$ cat config.mk
export PLATFORM = asap7
export DESIGN_NAME = dsp_mac_slice
export DESIGN_NICKNAME = d
export VERILOG_FILES = /design/src/rtl/dsp_mac_slice.sv
export SDC_FILE = /design/constraint.sdc
export NUM_CORES = 2
export LEC_CHECK = 0
export ABC_AREA = 1
export BUFFER_PORTS_ARGS = -buffer_cell BUFx4_ASAP7_75t_R
export CAP_MARGIN = 30
export CORE_UTILIZATION = 55
export CORNER = WC
export DETAILED_ROUTE_END_ITERATION = 10
export GPL_TIMING_DRIVEN = 1
export PLACE_DENSITY = 0.75
export SYNTH_ARGS = -nofsm -noshare
export SYNTH_HDL_FRONTEND = slang
export SYNTH_SLANG_ARGS = --single-unit
$ cat constraint.sdc
# times in ps, capacitances in fF
create_clock -name clk -period 2670 [get_ports clk]
set_input_delay 534 -clock clk [delete_from_list [all_inputs] [get_ports clk]]
set_output_delay 534 -clock clk [all_outputs]
set_load 0.5 [all_outputs]
$ cat src/rtl/dsp_mac_slice.sv
// dsp_mac_slice: three-stage signed pre-add / multiply / post-add MAC engine
// with a valid/ready stream handshake, NCH channel-interleaved accumulators
// and optional post-adder saturation.
//
// Ports:
//   clk, rst_n          clock, asynchronous active-low reset
//   in_valid / in_ready input beat handshake (in_ready = whole-pipe advance)
//   a, b, d, c, pcin    operands (signed); pcin is the cascade input
//   carryin             post-adder carry/borrow input
//   opmode              [0] PRE_EN [1] PRE_SUB [3:2] ZSEL [4] POST_SUB [5] ACC_WR
//   ch                  accumulator channel of the beat
//   acc_clr             synchronous clear of all accumulators
//   out_valid/out_ready result beat handshake
//   p, pcout            result (pcout mirrors p for cascading)
//   m                   multiplier result of the output beat
//   ch_out              channel tag of the output beat
//   carryout, ovf       raw post-adder carry, signed overflow of the beat
module dsp_mac_slice #(
    parameter int A_W    = 18,
    parameter int B_W    = 18,
    parameter int C_W    = 48,
    parameter int P_W    = 48,
    parameter int NCH    = 4,
    parameter int SAT_EN = 0,
    localparam int CH_W  = (NCH > 1) ? $clog2(NCH) : 1,
    localparam int M_W   = A_W + B_W + 1
) (
    input  logic              clk,
    input  logic              rst_n,
    input  logic              in_valid,
    output logic              in_ready,
    input  logic [A_W-1:0]    a,
    input  logic [B_W-1:0]    b,
    input  logic [B_W-1:0]    d,
    input  logic [C_W-1:0]    c,
    input  logic [P_W-1:0]    pcin,
    input  logic              carryin,
    input  logic [5:0]        opmode,
    input  logic [CH_W-1:0]   ch,
    input  logic              acc_clr,
    output logic              out_valid,
    input  logic              out_ready,
    output logic [P_W-1:0]    p,
    output logic [P_W-1:0]    pcout,
    output logic [M_W-1:0]    m,
    output logic [CH_W-1:0]   ch_out,
    output logic              carryout,
    output logic              ovf
);

    logic                     ce_s;

    logic signed [A_W-1:0]    a_s1_r;
    logic signed [B_W-1:0]    b_s1_r;
    logic signed [B_W-1:0]    d_s1_r;
    logic signed [C_W-1:0]    c_s1_r;
    logic [P_W-1:0]           pcin_s1_r;
    logic                     cin_s1_r;
    logic [5:0]               op_s1_r;
    logic [CH_W-1:0]          ch_s1_r;
    logic                     v_s1_r;

    logic signed [B_W:0]      pre_s;
    logic signed [M_W-1:0]    m_s;

    logic signed [M_W-1:0]    m_s2_r;
    logic signed [C_W-1:0]    c_s2_r;
    logic [P_W-1:0]           pcin_s2_r;
    logic                     cin_s2_r;
    logic [5:2]               op_s2_r;
    logic [CH_W-1:0]          ch_s2_r;
    logic                     v_s2_r;

    logic [P_W-1:0]           acc_r [NCH];

    logic                     ch_ok_s;
    logic [P_W-1:0]           z_s;
    logic [P_W-1:0]           mx_s;
    logic [P_W:0]             r_s;
    logic signed [P_W+1:0]    ez_s;
    logic signed [P_W+1:0]    em_s;
    logic signed [P_W+1:0]    ec_s;
    logic signed [P_W+1:0]    ex_s;
    logic                     ovf_s;
    logic [P_W-1:0]           p_next_s;

    logic [P_W-1:0]           p_r;
    logic [M_W-1:0]           m_r;
    logic [CH_W-1:0]          ch_out_r;
    logic                     carryout_r;
    logic                     ovf_r;
    logic                     out_valid_r;

    // Whole-pipe advance: move when the output slot is empty or being taken.
    assign ce_s     = !out_valid_r || out_ready;
    assign in_ready = ce_s;

    // Stage 1: capture the input beat and its control.
    always_ff @(posedge clk or negedge rst_n) begin
        if (!rst_n) begin
            a_s1_r    <= {A_W{1'b0}};
            b_s1_r    <= {B_W{1'b0}};
            d_s1_r    <= {B_W{1'b0}};
            c_s1_r    <= {C_W{1'b0}};
            pcin_s1_r <= {P_W{1'b0}};
            cin_s1_r  <= 1'b0;
            op_s1_r   <= 6'b000000;
            ch_s1_r   <= {CH_W{1'b0}};
            v_s1_r    <= 1'b0;
        end else if (ce_s) begin
            a_s1_r    <= a;
            b_s1_r    <= b;
            d_s1_r    <= d;
            c_s1_r    <= c;
            pcin_s1_r <= pcin;
            cin_s1_r  <= carryin;
            op_s1_r   <= opmode;
            ch_s1_r   <= ch;
            v_s1_r    <= in_valid;
        end
    end

    // Pre-adder at B_W+1 bits (no truncation) feeding the signed multiplier.
    always_comb begin
        pre_s = (B_W+1)'(b_s1_r);
        if (op_s1_r[0]) begin
            if (op_s1_r[1]) begin
                pre_s = (B_W+1)'(d_s1_r) - (B_W+1)'(b_s1_r);
            end else begin
                pre_s = (B_W+1)'(d_s1_r) + (B_W+1)'(b_s1_r);
            end
        end else begin
            pre_s = (B_W+1)'(b_s1_r);
        end
        m_s = M_W'(a_s1_r) * M_W'(pre_s);
    end

    // Stage 2: register the product and carry post-adder operands forward.
    always_ff @(posedge clk or negedge rst_n) begin
        if (!rst_n) begin
            m_s2_r    <= {M_W{1'b0}};
            c_s2_r    <= {C_W{1'b0}};
            pcin_s2_r <= {P_W{1'b0}};
            cin_s2_r  <= 1'b0;
            op_s2_r   <= 4'b0000;
            ch_s2_r   <= {CH_W{1'b0}};
            v_s2_r    <= 1'b0;
        end else if (ce_s) begin
            m_s2_r    <= m_s;
            c_s2_r    <= c_s1_r;
            pcin_s2_r <= pcin_s1_r;
            cin_s2_r  <= cin_s1_r;
            op_s2_r   <= op_s1_r[5:2];
            ch_s2_r   <= ch_s1_r;
            v_s2_r    <= v_s1_r;
        end
    end

    // Post-adder: Z select, raw P_W+1 bit carry path, exact signed overflow
    // check and optional saturation toward the sign of Z.
    always_comb begin
        ch_ok_s = ({{(32-CH_W){1'b0}}, ch_s2_r} < NCH);
        mx_s    = P_W'(m_s2_r);
        case (op_s2_r[3:2])
            2'd0:    z_s = {P_W{1'b0}};
            2'd1:    z_s = P_W'(c_s2_r);
            2'd2:    z_s = ch_ok_s ? acc_r[ch_s2_r] : {P_W{1'b0}};
            2'd3:    z_s = pcin_s2_r;
            default: z_s = {P_W{1'b0}};
        endcase
        ez_s = (P_W+2)'($signed(z_s));
        em_s = (P_W+2)'($signed(mx_s));
        ec_s = {{(P_W+1){1'b0}}, cin_s2_r};
        if (op_s2_r[4]) begin
            r_s  = {1'b0, z_s} - ({1'b0, mx_s} + {{P_W{1'b0}}, cin_s2_r});
            ex_s = ez_s - em_s - ec_s;
        end else begin
            r_s  = {1'b0, z_s} + {1'b0, mx_s} + {{P_W{1'b0}}, cin_s2_r};
            ex_s = ez_s + em_s + ec_s;
        end
        // Overflow when the exact result is not the sign extension of its low P_W bits.
        ovf_s = (ex_s != (P_W+2)'($signed(ex_s[P_W-1:0])));
        if ((SAT_EN != 32'sd0) && ovf_s) begin
            p_next_s = z_s[P_W-1] ? {1'b1, {(P_W-1){1'b0}}} : {1'b0, {(P_W-1){1'b1}}};
        end else begin
            p_next_s = r_s[P_W-1:0];
        end
    end

    // Stage 3: output registers.
    always_ff @(posedge clk or negedge rst_n) begin
        if (!rst_n) begin
            p_r         <= {P_W{1'b0}};
            m_r         <= {M_W{1'b0}};
            ch_out_r    <= {CH_W{1'b0}};
            carryout_r  <= 1'b0;
            ovf_r       <= 1'b0;
            out_valid_r <= 1'b0;
        end else if (ce_s) begin
            p_r         <= p_next_s;
            m_r         <= m_s2_r;
            ch_out_r    <= ch_s2_r;
            carryout_r  <= r_s[P_W];
            ovf_r       <= ovf_s;
            out_valid_r <= v_s2_r;
        end
    end

    // Accumulators: written by valid ACC_WR beats leaving stage 2; acc_clr
    // wins and acts even while the pipe is stalled.
    always_ff @(posedge clk or negedge rst_n) begin
        if (!rst_n) begin
            for (int i = 0; i < NCH; i++) acc_r[i] <= {P_W{1'b0}};
        end else if (acc_clr) begin
            for (int i = 0; i < NCH; i++) acc_r[i] <= {P_W{1'b0}};
        end else if (ce_s && v_s2_r && op_s2_r[5] && ch_ok_s) begin
            acc_r[ch_s2_r] <= p_next_s;
        end
    end

    assign p         = p_r;
    assign pcout     = p_r;
    assign m         = m_r;
    assign ch_out    = ch_out_r;
    assign carryout  = carryout_r;
    assign ovf       = ovf_r;
    assign out_valid = out_valid_r;

endmodule

# Yosys cells after proc, flatten, opt, wreduce, memory -nomap -nowiden
# Index checks and enable logic that the tools add are counted.
op_classes:
  add_sub_neg: 10
  mul: 1
  order_cmp: 2
  n_eq_ne: 4
  muxes: 13
  n_bitwise: 1
  reduce_logical: 7
op_table:
  columns: ["operator", "count"]
  rows:
  - ["192-bit two-way mux", 2]
  - ["192-bit bitwise mux", 1]
  - ["48-bit case mux with 4 select lines", 1]
  - ["48-bit two-way mux", 3]
  - ["48-bit binary-select mux with 2-bit select", 1]
  - ["48-bit demux with 2-bit select", 1]
  - ["49-bit by 2-bit adder with 50-bit output", 1]
  - ["50-bit two-way mux", 1]
  - ["49-bit by 2-bit subtractor with 50-bit output", 1]
  - ["48-bit by 1-bit adder with 49-bit output", 1]
  - ["48-bit by 37-bit adder with 49-bit output", 1]
  - ["48-bit by 48-bit adder with 49-bit output", 1]
  - ["49-bit by 1-bit adder with 49-bit output", 1]
  - ["49-bit two-way mux", 1]
  - ["48-bit by 37-bit subtractor with 49-bit output", 1]
  - ["48-bit by 49-bit subtractor with 49-bit output", 1]
  - ["19-bit two-way mux", 2]
  - ["18-bit by 19-bit multiplier with 37-bit output", 1]
  - ["18-bit by 18-bit adder with 19-bit output", 1]
  - ["18-bit by 18-bit subtractor with 19-bit output", 1]
  - ["2-bit == test (second input constant)", 2]
  - ["3-bit >= comparator (second input constant)", 1]
  - ["1-bit logical AND", 3]
  - ["3-bit by 1-bit less-than comparator with 1-bit output (second input constant)", 1]
  - ["other kinds (7)", 7]
totals:
  ff_bits: 583
  input_bits: 164
  output_inout_bits: 139
  elab_cells: 64

# Depth between registers and ports, before layout
depth:
  ltp_word: 11
  depth_mapped: 44

# Worst setup path after synthesis
# OpenSTA, ideal clock, no wires.
synth_path:
  kind: "reg2reg"
  start: "reg b_s1_r[4]"
  end: "reg m_s2_r[35]"
  t_arrival_ps: 1845.2
  slack_ps: 790.0
  path_stages_with_launch: 42
  synth_period_minus_slack_ps: 1880.0
  path_cell_list: "DFFASRHQNx1 > AND2x2 > NAND2x1 > NOR2x1 > NAND2x2 > NAND2x1 > XOR2x2 > OR2x2 > NAND2x1 > INVx1 > NAND2x1 > OR4x1 > NAND2x1 > AND2x2 > OR3x1 > AND3x1 > NOR2x1 > AO22x1 > [... 6 more ...] > FAx1 > INVx1 > FAx1 > INVx1 > FAx1 > XOR2x2 > NAND2x1 > AO22x1 > MAJx2 > OAI21x1 > AND3x1 > AO21x1 > AO21x1 > AO21x1 > AND3x1 > NOR2x1 > XNOR2x2 > AO21x1"
synth_between:
  elab_chain_cells: 4
  elab_cells_between_ends: 5
  cone_classes: "add/sub: 2; mul: 1; mux: 2"
synth_lines:
  columns: ["item", "line_no", "rtl"]
  rows:
  - ["start: declaration", "54", "logic signed [B_W-1:0] b_s1_r;"]
  - ["start signal: assignment", "102", "b_s1_r <= {B_W{1'b0}};"]
  - ["18-bit by 18-bit adder with 19-bit output or 18-bit by 18-bit subtractor with 19-bit output (tied branches)", "130, 128", null]
  - ["19-bit two-way mux", "127", "if (op_s1_r[1]) begin"]
  - ["19-bit two-way mux *", "126", "if (op_s1_r[0]) begin"]
  - ["18-bit by 19-bit multiplier with 37-bit output *", "135", "m_s = M_W'(a_s1_r) * M_W'(pre_s);"]
  - ["end signal: assignment", "141", "m_s2_r <= {M_W{1'b0}};"]
  - ["end signal: assignment", "149", "m_s2_r <= m_s;"]
  - ["end: declaration", "66", "logic signed [M_W-1:0] m_s2_r;"]
# Mark *: on every way between the ends. The rest lies on a longest branch, timed or not.
# A chain may end at the register's enable or synchronous reset.

# Worst setup path after layout
layout_path:
  start: "reg b_s1_r[0]"
  end: "reg m_s2_r[35]"
# Same word-level chain as after synthesis.

==> results.toml <==
[run_status]
status = "completed"

[grt]
gr-total-overflow = 0
grtUsageTotal_pct = 13.0
grt_pass1_wl_um = 23800
grt_max_degree = 81
grt_pass1_vias = 44800

[placement]
dp_hpwl_um = 12000
io_buffers = 302
gp_congestion = 0.605

[yosys]
synth.distinct_cells = 41
synth-seq-area-share_pct = 31.7
synth_xor_area_share_pct = 5.96
syn-cell-area_um2 = 698
syn_area_per_cell_um2 = 0.124
synth_seq_cells = 583
synth-simple-area-share_pct = 20.7
ys_warn_count = 1
synth_area_leaders = "DFFASRHQNx1 32%, FAx1 9.3%, AO21x1 7.7%"
syn_inst = 5624
synth_comb_area_leader = "compound AO/OA/AOI/OAI gates"
yosys.area.top_type = "DFFASRHQNx1"
synth_compound_area_share_pct = 21.6
synth_fa_ha_area_share_pct = 9.59
yosysTopAreaCellShare_pct = 31.7

[setup_path]
r2r_end = "m_s2_r[35]"
reg2reg_slack_ps = 576
critPathMaxFanout = 18
slowest_delay_ps = 155
endpoint_kind = "register"
critical_path_arrival_ps = 2225
required_ps = 2801
rr_worst_depth = 39
startpoint = "b_s1_r[0]"
crit_path_frequent_cell = "AO21x1"
r2r-start = "b_s1_r[0]"
crit_type = "register to register"
slowest_stage = "DFFASRHQNx1"
start_kind = "register"
crit_end = "m_s2_r[35]"

[layout]
areaGrowthSynthToFinish_pct = 9.35
layout_common_cells = "1124 x INVx1, 608 x NOR2x1, 608 x AO21x1"
finalNetCount = 6782
final_common_cell = "INVx1"
drive_gt1_share_pct = 22.9
diodes = 0

[sta]
setup_violations = 0
fmax_mhz = 478
hold_viol = 0
skew_ps = 17.1
rsz0062_at_grt = "false"
report.final.slew_viol_count = 0
slew_headroom_pct = 8.27
period_share_pct = 78.4
worst_slew_pin_slew_ps = 294
tns_ps = 0
fin_crit_ps = 2094

[floorplanning]
die_w_um = 37.6
core_um2 = 1260
die_h_um = 37.6
start_util_pct = 55.4
ios = 303
dieArea_um2 = 1410
rows = 131

[cts]
cts_max_path_buffers = 3
clk_pin_slew_ps = 26
cts_buffers = 37
post-cts-setup-buffers = 0
htreeDepth = 2
cts_num_sinks = 583
cts_resized = 0
clockRootBuffer = "BUFx8"
ctsHoldBuffers = 0
insertion_delay_ps = 151
cts_tree = "done"

[hold_path]
hp-class = "register to register"

[drt]
routed_via_density = 7.30
drc = 0
antenna_left = 0
wl_m3_um = 7840
via_count = 48600
drt-m2-wl_um = 5130
first_pass_iters = 4
drt_wl_total_um = 15300
wl_per_cell_um = 2.29
first_iter_violations = 1126
maxUsedRoutingLayer = "M6"
wl_m4_um = 1970

[flow_run]
cap_violations = 0
[layer usage]
| layer | vias up | track usage [%] |
|---|---|---|
| M1 | 17600 | - |
| M2 | 27500 | 30.7 |
| M3 | 3231 | 27.8 |
| M4 | 309 | 3.42 |
| M5 | 6 | 1.59 |
| M6 | 0 | 0 |
| M7 | - | 0 |
[synth_stat cells]
cell type,count
AND2x2,569
AND2x4,2
AND3x1,63
AND4x1,3
AND5x1,1
AO21x1,611
AO221x1,27
AO22x1,181
AO32x1,12
AOI211x1,2
AOI21x1,139
AOI221x1,19
AOI22x1,22
BUFx2,298
BUFx3,5
BUFx6f,4
DFFASRHQNx1,583
FAx1,317
INVx1,1135
INVx2,6
INVx3,1
MAJx2,17
NAND2x1,281
NAND2x2,8
NAND3x1,21
NAND3x2,2
NOR2x1,609
NOR2x2,5
NOR3x1,4
OA211x2,6
OA21x2,109
OA22x2,9
OAI21x1,148
OAI22x1,97
OR2x2,16
OR3x1,30
OR4x1,2
TIEHIx1,1
XNOR2x2,59
XOR2x1,5
XOR2x2,195
[flip-flops by register name, indices dropped and copies added, names as in the netlist, 2 cells and up]
signal / flops
p: 48
acc_r: 192
a_s1_r: 18
m_s2_r: 37
pcin_s2_r: 48
m: 37
ch_s2_r: 2
pcin_s1_r: 48
op_s2_r: 4
b_s1_r: 18
d_s1_r: 18
op_s1_r: 6
c_s1_r: 48
ch_out: 2
ch_s1_r: 2
c_s2_r: 48
[cells by family after synthesis]
family / after synthesis
xor gates and xnor gates: 259
AOI/OAI and AO/OA: 1382
other: 1
adders and majority gates: 334
DFF: 583
buffers and inverters: 1449
and+or+nand+nor: 1616
[metrics by stage]
step / cells / utilization [%] / hold slack (ps) / setup WS, ps / instance area (um^2)
2_1_floorplan: 6206 / - / 78.2 / 790 / 723
3_3_place_gp: 6590 / 59.3 / 81.9 / 634 / 747
3_5_place_dp: 6590 / 59.3 / 82.6 / 607 / 747
4_1_cts: 6656 / 60.6 / 82.8 / 593 / 763
5_1_grt: 6656 / 60.6 / 84.9 / 506 / 763
6_report: 6656 / 60.6 / 81.9 / 576 / 763
[final cells by class]
| type | count | area (um^2) |
|---|---|---|
| clock buffer | 47 | 13.0 |
| multi-input combinational | 3591 | 404 |
| tap | 328 | 9.56 |
| fill | 6706 | 496 |
| tie | 583 | 25.5 |
| sequential | 583 | 221 |
| timing repair buffer | 363 | 36.3 |
| inverter | 1142 | 50.3 |
| clock inverter | 19 | 3.31 |
[critical path, delay by kind of cell (launching register included)]
kind	cells	cell delay, ps
and+or+nand+nor	15	556
DFF	1	155
buffers and inverters	4	129
adders and majority gates	6	516
xor gates and xnor gates	4	220
AOI/OAI and AO/OA	10	492
[how the worst min path moves through the flow]
stage | start | endpoint | slack, ps | cells past startpoint
final | v_s2_r | out_valid | 82 | 1
after global routing | v_s2_r | out_valid | 85 | 1
after CTS | v_s2_r | out_valid | 83 | 1
after floorplan | v_s2_r | out_valid | 78 | 1
after global placement | v_s2_r | out_valid | 82 | 1
after detailed placement | v_s2_r | out_valid | 83 | 1
Power is left out: the tool's default activity adds up to more than one toggle a clock period on the data nets, which glitch-free logic cannot reach.
